==> src/rtl/mem_access_unit.sv <==
// Memory-stage load/store unit: bus request/acknowledge sequencing,
// byte-lane formatting of stores and extraction/extension of loads.
module mem_access_unit #(
   parameter int unsigned TIMEOUT = 255
) (
   input  logic        clk,
   input  logic        rst_n,
   input  logic        MemRead,
   input  logic        MemWrite,
   input  logic [2:0]  funct3,
   input  logic [31:0] addr,
   input  logic [31:0] wdata,
   output logic        stall,
   output logic [31:0] load_data,
   output logic        misaligned,
   output logic        bus_fault,
   output logic        bus_req,
   output logic        bus_we,
   output logic [31:0] bus_addr,
   output logic [31:0] bus_wdata,
   output logic [3:0]  bus_be,
   input  logic        bus_ack,
   input  logic [31:0] bus_rdata
);

   typedef enum logic [1:0] {IDLE, REQ, DONE} state_t;

   localparam logic [7:0] TMO_LAST = 8'(TIMEOUT - 1);

   state_t      state;
   state_t      state_nxt;
   logic [7:0]  cnt;
   logic [2:0]  c_f3;
   logic [1:0]  c_lo;
   logic        c_ld;
   logic        access;
   logic        legal;
   logic        aligned;
   logic        start;
   logic        finish;
   logic        tmo;
   logic [31:0] st_wdata;
   logic [3:0]  st_be;
   logic [7:0]  ld_byte;
   logic [15:0] ld_half;
   logic [31:0] ld_ext;

   assign access = MemRead | MemWrite;

   // Stores only accept 000/001/010; loads also accept the unsigned forms.
   always_comb begin
      legal   = 1'b0;
      aligned = 1'b0;
      case (funct3)
         3'b000: begin
            legal   = 1'b1;
            aligned = 1'b1;
         end
         3'b001: begin
            legal   = 1'b1;
            aligned = ~addr[0];
         end
         3'b010: begin
            legal   = 1'b1;
            aligned = (addr[1:0] == 2'b00);
         end
         3'b100: begin
            legal   = ~MemWrite;
            aligned = 1'b1;
         end
         3'b101: begin
            legal   = ~MemWrite;
            aligned = ~addr[0];
         end
         default: begin
            legal   = 1'b0;
            aligned = 1'b0;
         end
      endcase
   end

   always_comb begin
      st_wdata = wdata;
      st_be    = 4'b1111;
      case (funct3[1:0])
         2'b00: begin
            st_wdata = {4{wdata[7:0]}};
            st_be    = 4'b0001 << addr[1:0];
         end
         2'b01: begin
            st_wdata = {2{wdata[15:0]}};
            st_be    = 4'b0011 << addr[1:0];
         end
         default: begin
            st_wdata = wdata;
            st_be    = 4'b1111;
         end
      endcase
   end

   // Extraction uses the size/offset captured on entry to REQ.
   always_comb begin
      ld_byte = bus_rdata[{c_lo, 3'b000} +: 8];
      ld_half = c_lo[1] ? bus_rdata[31:16] : bus_rdata[15:0];
      case (c_f3)
         3'b000:  ld_ext = {{24{ld_byte[7]}}, ld_byte};
         3'b001:  ld_ext = {{16{ld_half[15]}}, ld_half};
         3'b100:  ld_ext = {24'b0, ld_byte};
         3'b101:  ld_ext = {16'b0, ld_half};
         default: ld_ext = bus_rdata;
      endcase
   end

   always_ff @(posedge clk or negedge rst_n) begin
      if (!rst_n) begin
         state <= IDLE;
      end else begin
         state <= state_nxt;
      end
   end

   always_comb begin
      state_nxt  = state;
      stall      = 1'b0;
      misaligned = 1'b0;
      start      = 1'b0;
      finish     = 1'b0;
      tmo        = 1'b0;
      unique case (state)
         IDLE: begin
            if (access) begin
               if (legal && aligned) begin
                  stall     = 1'b1;
                  start     = 1'b1;
                  state_nxt = REQ;
               end else begin
                  misaligned = 1'b1;
               end
            end
         end
         REQ: begin
            stall = 1'b1;
            if (bus_ack) begin
               finish    = 1'b1;
               state_nxt = DONE;
            end else if (cnt == TMO_LAST) begin
               tmo       = 1'b1;
               state_nxt = DONE;
            end
         end
         DONE: begin
            state_nxt = IDLE;
         end
         default: begin
            state_nxt = IDLE;
         end
      endcase
   end

   always_ff @(posedge clk or negedge rst_n) begin
      if (!rst_n) begin
         cnt       <= 8'd0;
         c_f3      <= 3'd0;
         c_lo      <= 2'd0;
         c_ld      <= 1'b0;
         bus_req   <= 1'b0;
         bus_we    <= 1'b0;
         bus_addr  <= 32'd0;
         bus_wdata <= 32'd0;
         bus_be    <= 4'd0;
         load_data <= 32'd0;
         bus_fault <= 1'b0;
      end else begin
         bus_fault <= tmo;
         if (start) begin
            cnt       <= 8'd0;
            c_f3      <= funct3;
            c_lo      <= addr[1:0];
            c_ld      <= ~MemWrite;
            bus_req   <= 1'b1;
            bus_we    <= MemWrite;
            bus_addr  <= {addr[31:2], 2'b00};
            bus_wdata <= MemWrite ? st_wdata : 32'd0;
            bus_be    <= MemWrite ? st_be : 4'b0000;
         end else if (state == REQ) begin
            cnt <= cnt + 8'd1;
         end
         if (finish) begin
            bus_req <= 1'b0;
            if (c_ld) begin
               load_data <= ld_ext;
            end
         end
         if (tmo) begin
            bus_req   <= 1'b0;
            load_data <= 32'd0;
         end
      end
   end

endmodule

==> config.mk <==
export PLATFORM = asap7
export DESIGN_NAME = mem_access_unit
export DESIGN_NICKNAME = d
export VERILOG_FILES = /design/src/rtl/mem_access_unit.sv
export SDC_FILE = /design/constraint.sdc
export NUM_CORES = 1
export LEC_CHECK = 0
export BUFFER_PORTS_ARGS = -buffer_cell BUFx4_ASAP7_75t_R
export CORE_MARGIN = 1
export CORE_UTILIZATION = 40
export CORNER = BC
export CTS_CLUSTER_DIAMETER = 20
export DETAILED_ROUTE_END_ITERATION = 12
export PLACE_DENSITY = 0.65
export SYNTH_ARGS = -nofsm -noshare
export SYNTH_HDL_FRONTEND = slang
export SYNTH_SLANG_ARGS = --single-unit
==> constraint.sdc <==
# times in ps, capacitances in fF
create_clock -name clk -period 310 [get_ports clk]
set_input_delay 15.5 -clock clk [delete_from_list [all_inputs] [get_ports clk]]
set_output_delay 15.5 -clock clk [all_outputs]
set_load 5 [all_outputs]
==> out/qor.txt, run 1 <==
Final clock skew: 3.81 ps
Antenna diodes: 0
Input/output buffers: 206
Post-DRT Antenna Nets: 0
Initial drt markers: 149
Final critical delay including setup and external delays: 273 ps
Clock latency on the worst-skew pair: 62 ps
Initial cell density of the core: 0.404
Number of instances resized during post-cts repair: 0
Signed area change from the synthesized netlist to the final layout: 48.5%
Clk slew on worst S/H paths: 12 ps
Core region area: 229 um^2
Proportion of power drawn by the clock network: 0.214
Worst-case setup margin in the final layout: 37.0 ps
Die Area: 297 um^2
Net switching power figure: 0.00115 W
DR vias: 8346
Number of levels in the clock H-tree: 4
Worst setup path category: reg -> out
Run status: complete, no violations
Unrepaired setup endpoints after global routing: false
Power density relative to cell area: 21500 mW/mm^2
Library cell with the largest summed area after synthesis: DFFASRHQNx1_ASAP7_75t_R
TritonCTS clock tree: done
Data required time of the critical path: 295 ps
Routed wirelength normalized by instance count: 1.97 um
Cell types occupying the most area after synthesis: DFFASRHQNx1_ASAP7_75t_R, AO21x1_ASAP7_75t_R, INVx1_ASAP7_75t_R
Number of global-route vias before repair: 7846
Post-Synthesis Mean Instance Area: 0.136 um^2
Post-synthesis instance area: 92.7 um^2
Critical Path Fanout Max: 22
Number of buffers on the longest clock path: 2
Pin count of the biggest net entering global routing: 118
Count of maximum capacitance violations: 0
Pins Over Slew Limit: 0
Share of total power in combinational logic: 0.496
Clock tree root driver cell: BUFx4_ASAP7_75t_R
Number of hold violations in the final report: 0
Final TNS setup: 0 ps
Pre-CTS setup slack: 77.9 ps
Share of cells above drive strength 1: 0.471
Flop and latch count out of synthesis: 117
Overall track demand over capacity in global routing: 0.104
Final-report setup violation count: 0
Number of standard cells after synthesis: 681
Number of nets in the finished design: 1263
Worst hold-check slack: 1.74 ps
Worst Max-Slew Pin Slew: 259 ps
Fin area: 138 um^2
Proportion of total power due to net switching: 0.389
Routed WL: 2530 um
Internal power: 0.00181 W
IO Pins: 209
Leakage dissipation: 69.9 nW
FP Rows: 56
Total grt overflow: 0
Max IR drop VDD: 0.00769 V
Vias/cell: 6.50
Capturing element type of the critical path: primary output
Count of unique library cells instantiated by Yosys: 30
Total number of yosys warnings: 1
Die Span Y: 17.2 um
Peak Freq: 3660 MHz
Final worst path period share: 0.881
Gp weighted congestion: 0.575
Worst relative slew slack: 0.191
Share of power burned in registers: 0.290
Kind of launch point of the worst setup path: register
Post-synthesis sequential area ratio: 0.479
Clk sinks: 117
Wire length of the first global-routing pass: 4010 um
Class of the worst hold path: in -> async
# DRC: 0
HPWL Detailed: 1720 um
Area of placed instances: 120 um^2
Number of search-and-repair iterations in the first detailed-routing pass: 4
Number of buffers inserted during clock tree synthesis: 17
Die width: 17.2 um
Arr. time, crit path: 258 ps
Proportion of netlist area held by the largest area contributor: 0.479
==> power by group through the flow <==
stage | sequential (W) | clock (W) | combinational, W
2_1_floorplan | 0.000849 | 0 | 0.000953
3_3_place_gp | 0.000865 | 0 | 0.00140
3_5_place_dp | 0.000866 | 0 | 0.00140
4_1_cts | 0.000857 | 0.000636 | 0.00147
5_1_grt | 0.000867 | 0.000657 | 0.00152
6_report | 0.000858 | 0.000632 | 0.00147
==> timing repair <==
action | CTS | global route
setup buffers | 0 | 0
hold buffers | 174 | 1
hold endpoints to repair | 143 | 4
==> logic make-up after synthesis <==
| group | share of synthesized area |
|---|---|
| simple gates | 0.174 |
| xor+xnor | 0.00346 |
| flops | 0.479 |
| buf+inv | 0.0996 |
| compound gates | 0.243 |
| other cells | 0.000944 |
==> final cells by class <==
class	instances	area, um^2
timing repair buffer	393	35.2
sequential	117	44.4
fill	1221	91.8
multi-input combinational	388	39.0
tie	119	5.21
inverter	123	5.38
clock inverter	15	1.87
clock buffer	17	3.37
tap	112	3.27
==> metal layers <==
layer  share of wire  wire length (um)  GRT usage  vias to the layer above
M7                 0                 0          0                        -
M6                 0                 0          0                        0
M5             0.034                86     0.0307                        0
M4              0.13               323     0.0503                      107
M3              0.46              1160      0.195                      612
M2              0.38               954      0.238                     4469
M1                 -                 -          -                     3158
==> through the flow <==
stage	cells	power, W	utilization
floorplan	798	0.00180	-
global placement	1077	0.00227	0.522
detailed placement	1077	0.00227	0.522
CTS	1283	0.00296	0.600
global route	1284	0.00305	0.600
finish	1284	0.00296	0.600
==> worst max-delay path: stages (launching register included) <==
cell and delay, ps:
DFFASRHQNx1_ASAP7_75t_R 61, NAND2x1_ASAP7_75t_R 14, AO221x2_ASAP7_75t_R 50, BUFx6f_ASAP7_75t_R 28, NAND2x1_ASAP7_75t_R 12, BUFx4_ASAP7_75t_R 22
==> Yosys cell counts <==
| master | instances |
|---|---|
| AND5x1_ASAP7_75t_R | 7 |
| DFFASRHQNx1_ASAP7_75t_R | 117 |
| AO21x1_ASAP7_75t_R | 102 |
| OA21x2_ASAP7_75t_R | 21 |
| OR2x2_ASAP7_75t_R | 12 |
| AO32x1_ASAP7_75t_R | 18 |
| OA211x2_ASAP7_75t_R | 20 |
| AO222x2_ASAP7_75t_R | 7 |
| AO221x1_ASAP7_75t_R | 4 |
| BUFx4f_ASAP7_75t_R | 1 |
| AO31x2_ASAP7_75t_R | 2 |
| NAND2x1_ASAP7_75t_R | 16 |
| AND2x2_ASAP7_75t_R | 59 |
| AOI21x1_ASAP7_75t_R | 3 |
| NOR2x1_ASAP7_75t_R | 11 |
| AO211x2_ASAP7_75t_R | 3 |
| OR3x1_ASAP7_75t_R | 3 |
| INVx1_ASAP7_75t_R | 123 |
| AOI221x1_ASAP7_75t_R | 1 |
| BUFx3_ASAP7_75t_R | 6 |
| AO22x1_ASAP7_75t_R | 16 |
| AND4x1_ASAP7_75t_R | 8 |
| AND3x1_ASAP7_75t_R | 39 |
| TIEHIx1_ASAP7_75t_R | 1 |
| OR4x1_ASAP7_75t_R | 19 |
| OR5x1_ASAP7_75t_R | 3 |
| TIELOx1_ASAP7_75t_R | 1 |
| OAI21x1_ASAP7_75t_R | 12 |
| XOR2x2_ASAP7_75t_R | 2 |
| BUFx2_ASAP7_75t_R | 44 |
==> layout by cell type (no fill, tap or decap) <==
master / count
OA211x2_ASAP7_75t_R: 20
AO32x1_ASAP7_75t_R: 18
AOI221x1_ASAP7_75t_R: 1
OR3x1_ASAP7_75t_R: 3
BUFx3_ASAP7_75t_R: 6
OAI21x1_ASAP7_75t_R: 12
BUFx6f_ASAP7_75t_R: 6
INVx5_ASAP7_75t_R: 9
OA21x2_ASAP7_75t_R: 21
AO221x2_ASAP7_75t_R: 1
AO211x2_ASAP7_75t_R: 3
INVx4_ASAP7_75t_R: 1
AOI21x1_ASAP7_75t_R: 3
CKINVDCx5p33_ASAP7_75t_R: 2
NAND2x1_ASAP7_75t_R: 16
NOR2x1_ASAP7_75t_R: 11
AO31x2_ASAP7_75t_R: 2
AND2x2_ASAP7_75t_R: 59
OR5x1_ASAP7_75t_R: 3
AO22x1_ASAP7_75t_R: 16
AND4x1_ASAP7_75t_R: 8
BUFx2_ASAP7_75t_R: 175
DFFASRHQNx1_ASAP7_75t_R: 117
AO21x1_ASAP7_75t_R: 102
XOR2x2_ASAP7_75t_R: 2
OR4x1_ASAP7_75t_R: 19
AND5x1_ASAP7_75t_R: 7
TIELOx1_ASAP7_75t_R: 2
BUFx4_ASAP7_75t_R: 207
AO222x2_ASAP7_75t_R: 7
INVx1_ASAP7_75t_R: 123
AND3x1_ASAP7_75t_R: 39
AO221x1_ASAP7_75t_R: 3
TIEHIx1_ASAP7_75t_R: 117
BUFx10_ASAP7_75t_R: 16
OR2x2_ASAP7_75t_R: 12
INVx3_ASAP7_75t_R: 3
==> state kept, by name, summed over array words and instances, names as in the netlist <==
name	cells
bus_wdata	32
load_data	32
bus_addr	30
cnt	8
bus_be	4
c_f3	3
c_lo	2
state	2
bus_fault	1
bus_req	1
bus_we	1
c_ld	1
==> final timing paths <==
check / depth (start not counted) / slack (ps) / end / start
worst min-delay path: 4 / 2 / load_data[5] / rst_n
worst min register to register: 1 / 38 / bus_wdata[25] / bus_wdata[25]
max in group asynchronous: 4 / 228 / cnt[3] / rst_n
worst max register to register: 5 / 59 / load_data[1] / cnt[1]
min in group clk: 5 / 4 / state[1] / bus_ack
worst max-delay path: 5 / 37 / stall / state[0]
Note: power is estimated with default switching activity, not from simulation.
==> run 2, diff against run 1 <==
--- a/config.mk
+++ b/config.mk
@@ -5,13 +5,15 @@
 export SDC_FILE = /design/constraint.sdc
 export NUM_CORES = 1
 export LEC_CHECK = 0
-export BUFFER_PORTS_ARGS = -buffer_cell BUFx4_ASAP7_75t_R
+export BUFFER_PORTS_ARGS = -buffer_cell BUFx2_ASAP7_75t_R
 export CORE_MARGIN = 1
 export CORE_UTILIZATION = 40
 export CORNER = BC
 export CTS_CLUSTER_DIAMETER = 20
 export DETAILED_ROUTE_END_ITERATION = 12
+export HOLD_SLACK_MARGIN = 2.0
 export PLACE_DENSITY = 0.65
+export SETUP_SLACK_MARGIN = 50.0
 export SYNTH_ARGS = -nofsm -noshare
 export SYNTH_HDL_FRONTEND = slang
 export SYNTH_SLANG_ARGS = --single-unit
==> run 2 against run 1 <==
Net effect: first-iteration DRC count increased by 85%; wire length rose by 4.7%; sequential share of layout area rose by 0.14 points; critical path type is now reg -> reg; highest routed layer unchanged.
==> out/qor.txt, run 2 (synthesis gave the netlist of run 1 again) <==
Largest registers: bus_wdata x32, load_data x32, bus_addr x30
Clock tree root driver cell: BUFx4_ASAP7_75t_R
Fin area: 137 um^2 (-0.43%)
Input/output buffers: 206 (unchanged)
Worst-case setup margin in the final layout: 54.6 ps (+17.6 ps)
Initial drt markers: 276 (+85%)
Die Span Y: 17.2 um (unchanged)
Class of the worst hold path: in -> reg
Worst setup path startpoint: cnt[1]
Number of levels in the clock H-tree: 4 (unchanged)
Critical Path Fanout Max: 24 (+9.1%)
Antenna diodes: 0 (unchanged)
Number of fillers in the final layout: 1225 (+0.33%)
Initial cell density of the core: 0.404 (unchanged)
HPWL Detailed: 1780 um (+3.7%)
Hold Crit Start: bus_rdata[24]
Kind of launch point of the worst setup path: register
Cell type of the slowest stage on the worst timing path: OR5x1_ASAP7_75t_R
M2 track demand over resource: 0.249 (+0.0115)
IO Pins: 209 (unchanged)
Worst path max stage delay: 60 ps (about the same)
Clk slew on worst S/H paths: 12 ps (about the same)
Routed WL: 2650 um (+4.7%)
Crit-path cells: OR4x1 -> OR5x1 -> OA21x2 -> AO222x2 -> BUFx2
Vias/cell: 6.44 (-0.90%)
Unrepaired setup endpoints after global routing: false
Number of buffers on the longest clock path: 2 (unchanged)
TritonCTS clock tree: done
Global routing usage on M4: 0.0514 (+0.00105)
Final TNS setup: 0 ps (unchanged)
Number of global-route vias before repair: 8203 (+4.6%)
Final critical delay including setup and external delays: 255 ps (-17.6 ps)
Routed wirelength normalized by instance count: 1.95 um (-0.78%)
DR vias: 8728 (+4.6%)
Max IR drop VDD: 0.00727 V (-5.5%)
Worst relative slew slack: 0.297 (+0.106)
Count of maximum capacitance violations: 0 (unchanged)
Leakage dissipation: 67.3 nW (-3.7%)
Number of buffers inserted during clock tree synthesis: 17 (unchanged)
Wire length of the first global-routing pass: 4150 um (+3.5%)
Final clock skew: 3.16 ps (-0.654 ps)
Slack of the worst reg-to-reg path: 55 ps (-5 ps)
R2r startpoint: cnt[1]
Final-report setup violation count: 0 (unchanged)
Arr. time, crit path: 312 ps (+55 ps)
Area of placed instances: 114 um^2 (-4.7%)
Worst Max-Slew Pin Slew: 225 ps (-34.1 ps)
Final worst path period share: 0.824 (-0.0569)
# DRC: 0 (unchanged)
Pin count of the biggest net entering global routing: 59 (-50%)
Die width: 17.2 um (unchanged)
Run status: complete, no violations
Power density relative to cell area: 20700 mW/mm^2 (-3.3%)
Most common cell after layout, fill and taps aside: BUFx2_ASAP7_75t_R
Pins Over Slew Limit: 0 (unchanged)
Number of nets in the finished design: 1334 (+5.6%)
Worst setup path category: reg -> reg
Gp weighted congestion: 0.562 (-2.3%)
Peak Freq: 3920 MHz (+6.9%)
Number of hold violations in the final report: 0 (unchanged)
Signed area change from the synthesized netlist to the final layout: 47.9%
Overall track demand over capacity in global routing: 0.108 (+0.00376)
Data required time of the critical path: 367 ps (+72 ps)
Most frequent cells in the layout: BUFx2_ASAP7_75t_R, INVx1_ASAP7_75t_R, DFFASRHQNx1_ASAP7_75t_R, TIEHIx1_ASAP7_75t_R, AO21x1_ASAP7_75t_R
Capturing element type of the critical path: register
Most used routing layer: M2
Global routing M3 resource utilization: 0.206 (+0.0107)
Number of search-and-repair iterations in the first detailed-routing pass: 4 (unchanged)
Post-DRT Antenna Nets: 0 (unchanged)
Core region area: 229 um^2 (unchanged)
Count of placed standard cells in the final layout, fillers left out: 1355 (+5.5%)
Share of cells above drive strength 1: 0.500 (+0.0294)
Clk sinks: 117 (unchanged)
Die Area: 297 um^2 (unchanged)
Placed Cells: 1083 (+0.56%)
FP Rows: 56 (unchanged)
Clock latency on the worst-skew pair: 62 ps (about the same)
Total grt overflow: 0 (unchanged)
Pre-CTS setup slack: 76.1 ps (-1.73 ps)
[run 2: timing repair]
action,in CTS,in global routing
hold endpoints to repair,162,13
setup buffers,2,0
endpoints found under the setup margin,1,0
resized for setup,0,0
hold buffers,224,13
[run 2: worst paths after layout]
kind | endpoint | cells past startpoint
max | load_data[4] | 5
min | load_data[24] | 5
max reg2reg | load_data[4] | 5
min reg2reg | bus_wdata[27] | 1
max in group asynchronous | bus_wdata[31] | 5
min in group asynchronous | load_data[21] | 5
[run 2: critical path: cells and delay by family (launching register included)]
| family | cells | cell delay [ps] |
|---|---|---|
| buf+inv | 1 | 14 |
| flops | 1 | 52 |
| compound gates | 2 | 80 |
| simple gates | 2 | 93 |
[run 2: layout make-up]
| class | count | area [um^2] | share of cell area |
|---|---|---|---|
| clock buffer | 17 | 3.37 | 0.0246 |
| tie | 119 | 5.21 | 0.0380 |
| inverter | 123 | 5.38 | 0.0393 |
| multi-input combinational | 389 | 39.2 | 0.286 |
| clock inverter | 15 | 2.07 | 0.0151 |
| tap | 112 | 3.27 | 0.0238 |
| sequential | 117 | 44.4 | 0.324 |
| timing repair buffer | 463 | 34.2 | 0.250 |
[run 2: layer usage]
metal | routed length (um) | vias to the layer above
M7 | 0 | -
M3 | 1260 | 689
M4 | 372 | 112
M5 | 74 | 0
M6 | 0 | 0
M2 | 937 | 4623
M1 | - | 3304
[run 2: stage by stage]
stage | total power [W] | hold slack, ps | util
CTS | 0.00284 | -1.80 | 0.593
global placement | 0.00213 | 33.3 | 0.497
finish | 0.00284 | 2.95 | 0.597
detailed placement | 0.00213 | 33.8 | 0.497
floorplan | 0.00180 | -1.40 | -
global route | 0.00293 | 2.30 | 0.597
[run 2: power breakdown]
part / total (W) / internal, W / switching, W / leakage [nW]
clock: 0.000629 / 0.000339 / 0.000290 / 4.34
sequential: 0.000860 / 0.000769 / 0.0000910 / 13.0
combinational: 0.00135 / 0.000580 / 0.000775 / 50.0
total: 0.00284 / 0.00169 / 0.00116 / 67.3
==> run 3, diff against run 2 <==
==> constraint.sdc (replaced) <==
# times in ps, capacitances in fF
create_clock -name clk -period 240 [get_ports clk]
set_input_delay 12 -clock clk [delete_from_list [all_inputs] [get_ports clk]]
set_output_delay 12 -clock clk [all_outputs]
set_load 5 [all_outputs]
==> run 3 against run 2 <==
Net effect: die area unchanged; largest cell class unchanged; total power increased by 33%; highest routed layer unchanged; final area increased by 5.6%; via count increased by 5.2%; non-clock buffer count increased by 77; first-iteration DRC count decreased by 13%; worst hold slack got worse by 0.72 ps; sequential share of layout area decreased by 1.7 points.
==> out/qor.txt, run 3 (synthesis gave the netlist of run 1 again) <==
Number of nets in the finished design: 1413 (+5.9%)
Final clock skew: 4.89 ps (+1.73 ps)
Capturing element type of the critical path: primary output
Vias/cell: 6.40 (-0.57%)
Worst relative slew slack: 0.612 (+0.315)
Arr. time, crit path: 189 ps (-123 ps)
M3 wire length: 1380 um (+8.9%)
Worst-case setup margin in the final layout: 39.3 ps (-15.3 ps)
Final-report setup violation count: 0 (unchanged)
Final critical delay including setup and external delays: 201 ps
Initial cell density of the core: 0.404 (unchanged)
# DRC: 0 (unchanged)
DR vias: 9184 (+5.2%)
Pre-CTS setup slack: 38.1 ps (-38.0 ps)
IO Pins: 209 (unchanged)
Clk sinks: 117 (unchanged)
FP Rows: 56 (unchanged)
Post-DRT Antenna Nets: 0 (unchanged)
Number of hold violations in the final report: 0 (unchanged)
Final worst path period share: 0.836
Number of global-route vias before repair: 8288 (+1.0%)
HPWL Detailed: 1750 um (-2.2%)
End of the worst register-to-register path: load_data[5]
Most frequent cells in the layout: BUFx2_ASAP7_75t_R, INVx1_ASAP7_75t_R, DFFASRHQNx1_ASAP7_75t_R, TIEHIx1_ASAP7_75t_R, AO21x1_ASAP7_75t_R
Count of maximum capacitance violations: 0 (unchanged)
Die width: 17.2 um (unchanged)
Critical Path Fanout Max: 2 (-92%)
Pins Over Slew Limit: 0 (unchanged)
Core region area: 229 um^2 (unchanged)
Signed area change from the synthesized netlist to the final layout: 56.1%
Share of cells above drive strength 1: 0.541 (+0.0404)
Power density relative to cell area: 26100 mW/mm^2 (+26%)
Total grt overflow: 0 (unchanged)
TritonCTS clock tree: done
Top Metal Used: M5
Die Span Y: 17.2 um (unchanged)
Die Area: 297 um^2 (unchanged)
Clk slew on worst S/H paths: 13 ps (about the same)
Number of buffers inserted during clock tree synthesis: 17 (unchanged)
Run status: complete, no violations
Pin count of the biggest net entering global routing: 48 (-19%)
Number of buffers on the longest clock path: 2 (unchanged)
Gp weighted congestion: 0.578 (+2.8%)
Number of levels in the clock H-tree: 4 (unchanged)
Max IR drop VDD: 0.00960 V (+32%)
M4 wirelength from detailed routing: 415 um (+12%)
Initial drt markers: 240 (-13%)
Final TNS setup: 0 ps (unchanged)
R2r startpoint: cnt[2]
Clock latency on the worst-skew pair: 63 ps (about the same)
Worst Reg-to-Reg Cells: 5 (unchanged)
Leakage dissipation: 75.1 nW (+11%)
DRT M2 WL: 957 um (+2.1%)
Antenna diodes: 0 (unchanged)
Largest registers: bus_wdata x32, load_data x32, bus_addr x30
Worst setup path category: reg -> out
Slack of the worst reg-to-reg path: 40 ps (-15 ps)
Class of the worst hold path: in -> async
Data required time of the critical path: 228 ps (-139 ps)
Input/output buffers: 206 (unchanged)
Most common cell after layout, fill and taps aside: BUFx2_ASAP7_75t_R
Kind of launch point of the worst setup path: register
Wire length of the first global-routing pass: 4210 um (+1.3%)
Routed WL: 2820 um (+6.3%)
Overall track demand over capacity in global routing: 0.109 (+0.00178)
Post-layout util: 0.631 (+0.0334)
Peak Freq: 4980 MHz
Clock tree root driver cell: BUFx4_ASAP7_75t_R
Number of fillers in the final layout: 1179 (-3.8%)
Worst Max-Slew Pin Slew: 124 ps (-101 ps)
Number of search-and-repair iterations in the first detailed-routing pass: 4 (unchanged)
Routed wirelength normalized by instance count: 1.96 um (+0.49%)
Unrepaired setup endpoints after global routing: true
-- run 3: cell types whose count changed in the layout (fill, tap and decap cells not counted), moves of 3 or more --
cell / change
AO22x1_ASAP7_75t_R: -7
BUFx4f_ASAP7_75t_R: +4
BUFx3_ASAP7_75t_R: +15
AO22x2_ASAP7_75t_R: +7
BUFx12f_ASAP7_75t_R: +3
OA21x2_ASAP7_75t_R: +3
BUFx6f_ASAP7_75t_R: +6
BUFx2_ASAP7_75t_R: +47
-- run 3: final cells by class --
cell class / instances / area [um^2] / area share
tie cells: 119 / 5.21 / 0.0360
multi-input cells: 391 / 39.6 / 0.273
repair buffers: 540 / 41.3 / 0.285
clock buffers: 18 / 3.60 / 0.0249
clock inverters: 14 / 2.01 / 0.0139
inverters: 123 / 5.41 / 0.0374
flip-flops and latches: 117 / 44.4 / 0.306
well taps: 112 / 3.27 / 0.0226
-- run 3: repair_timing --
action,CTS,global route
hold endpoints to repair,146,48
hold buffers,228,58
pin swaps,6,12
cloned,4,5
endpoints found under the setup margin,82,67
gates resized for setup,12,22
setup buffers,16,5
-- run 3: how the worst max path moves through the flow --
stage / startpoint / end / slack (ps)
after detailed placement: state[0] / load_data[6] / 38
after floorplan: cnt[1] / load_data[4] / 50
final: state[1] / stall / 39
after global routing: state[0] / stall / 32
after CTS: state[0] / stall / 40
after global placement: state[0] / load_data[6] / 40
-- run 3: worst max-delay path: stages, from the launching register on --
cell and delay (ps):
DFFASRHQNx1_ASAP7_75t_R 45, NAND2x1_ASAP7_75t_R 11, AO221x2_ASAP7_75t_R 32, BUFx12f_ASAP7_75t_R 15, NAND2x2_ASAP7_75t_R 7, BUFx6f_ASAP7_75t_R 15
-- run 3: power by group --
group | internal (W) | switching (W) | leakage, nW | total (W)
clock | 0.000465 | 0.000377 | 4.53 | 0.000841
sequential | 0.000992 | 0.0000966 | 13.0 | 0.00109
combinational | 0.000802 | 0.00104 | 57.5 | 0.00185
total | 0.00226 | 0.00152 | 75.1 | 0.00378
-- run 3: routing by layer --
metal,vias to the layer above,track usage
M6,0,0
M4,97,0.0511
M3,775,0.214
M5,0,0.0252
M1,3464,-
M2,4848,0.248
M7,-,0
-- run 3: stage by stage --
step                      total power (W)  instance area (um^2)  hold slack [ps]  instances
after floorplan                   0.00233                  97.8            -4.90        798
after global placement            0.00276                   115             28.6       1086
after detailed placement          0.00276                   115             28.8       1086
after CTS                         0.00372                   139            -11.6       1366
after global routing              0.00389                   145             1.25       1434
final                             0.00378                   145             2.24       1434
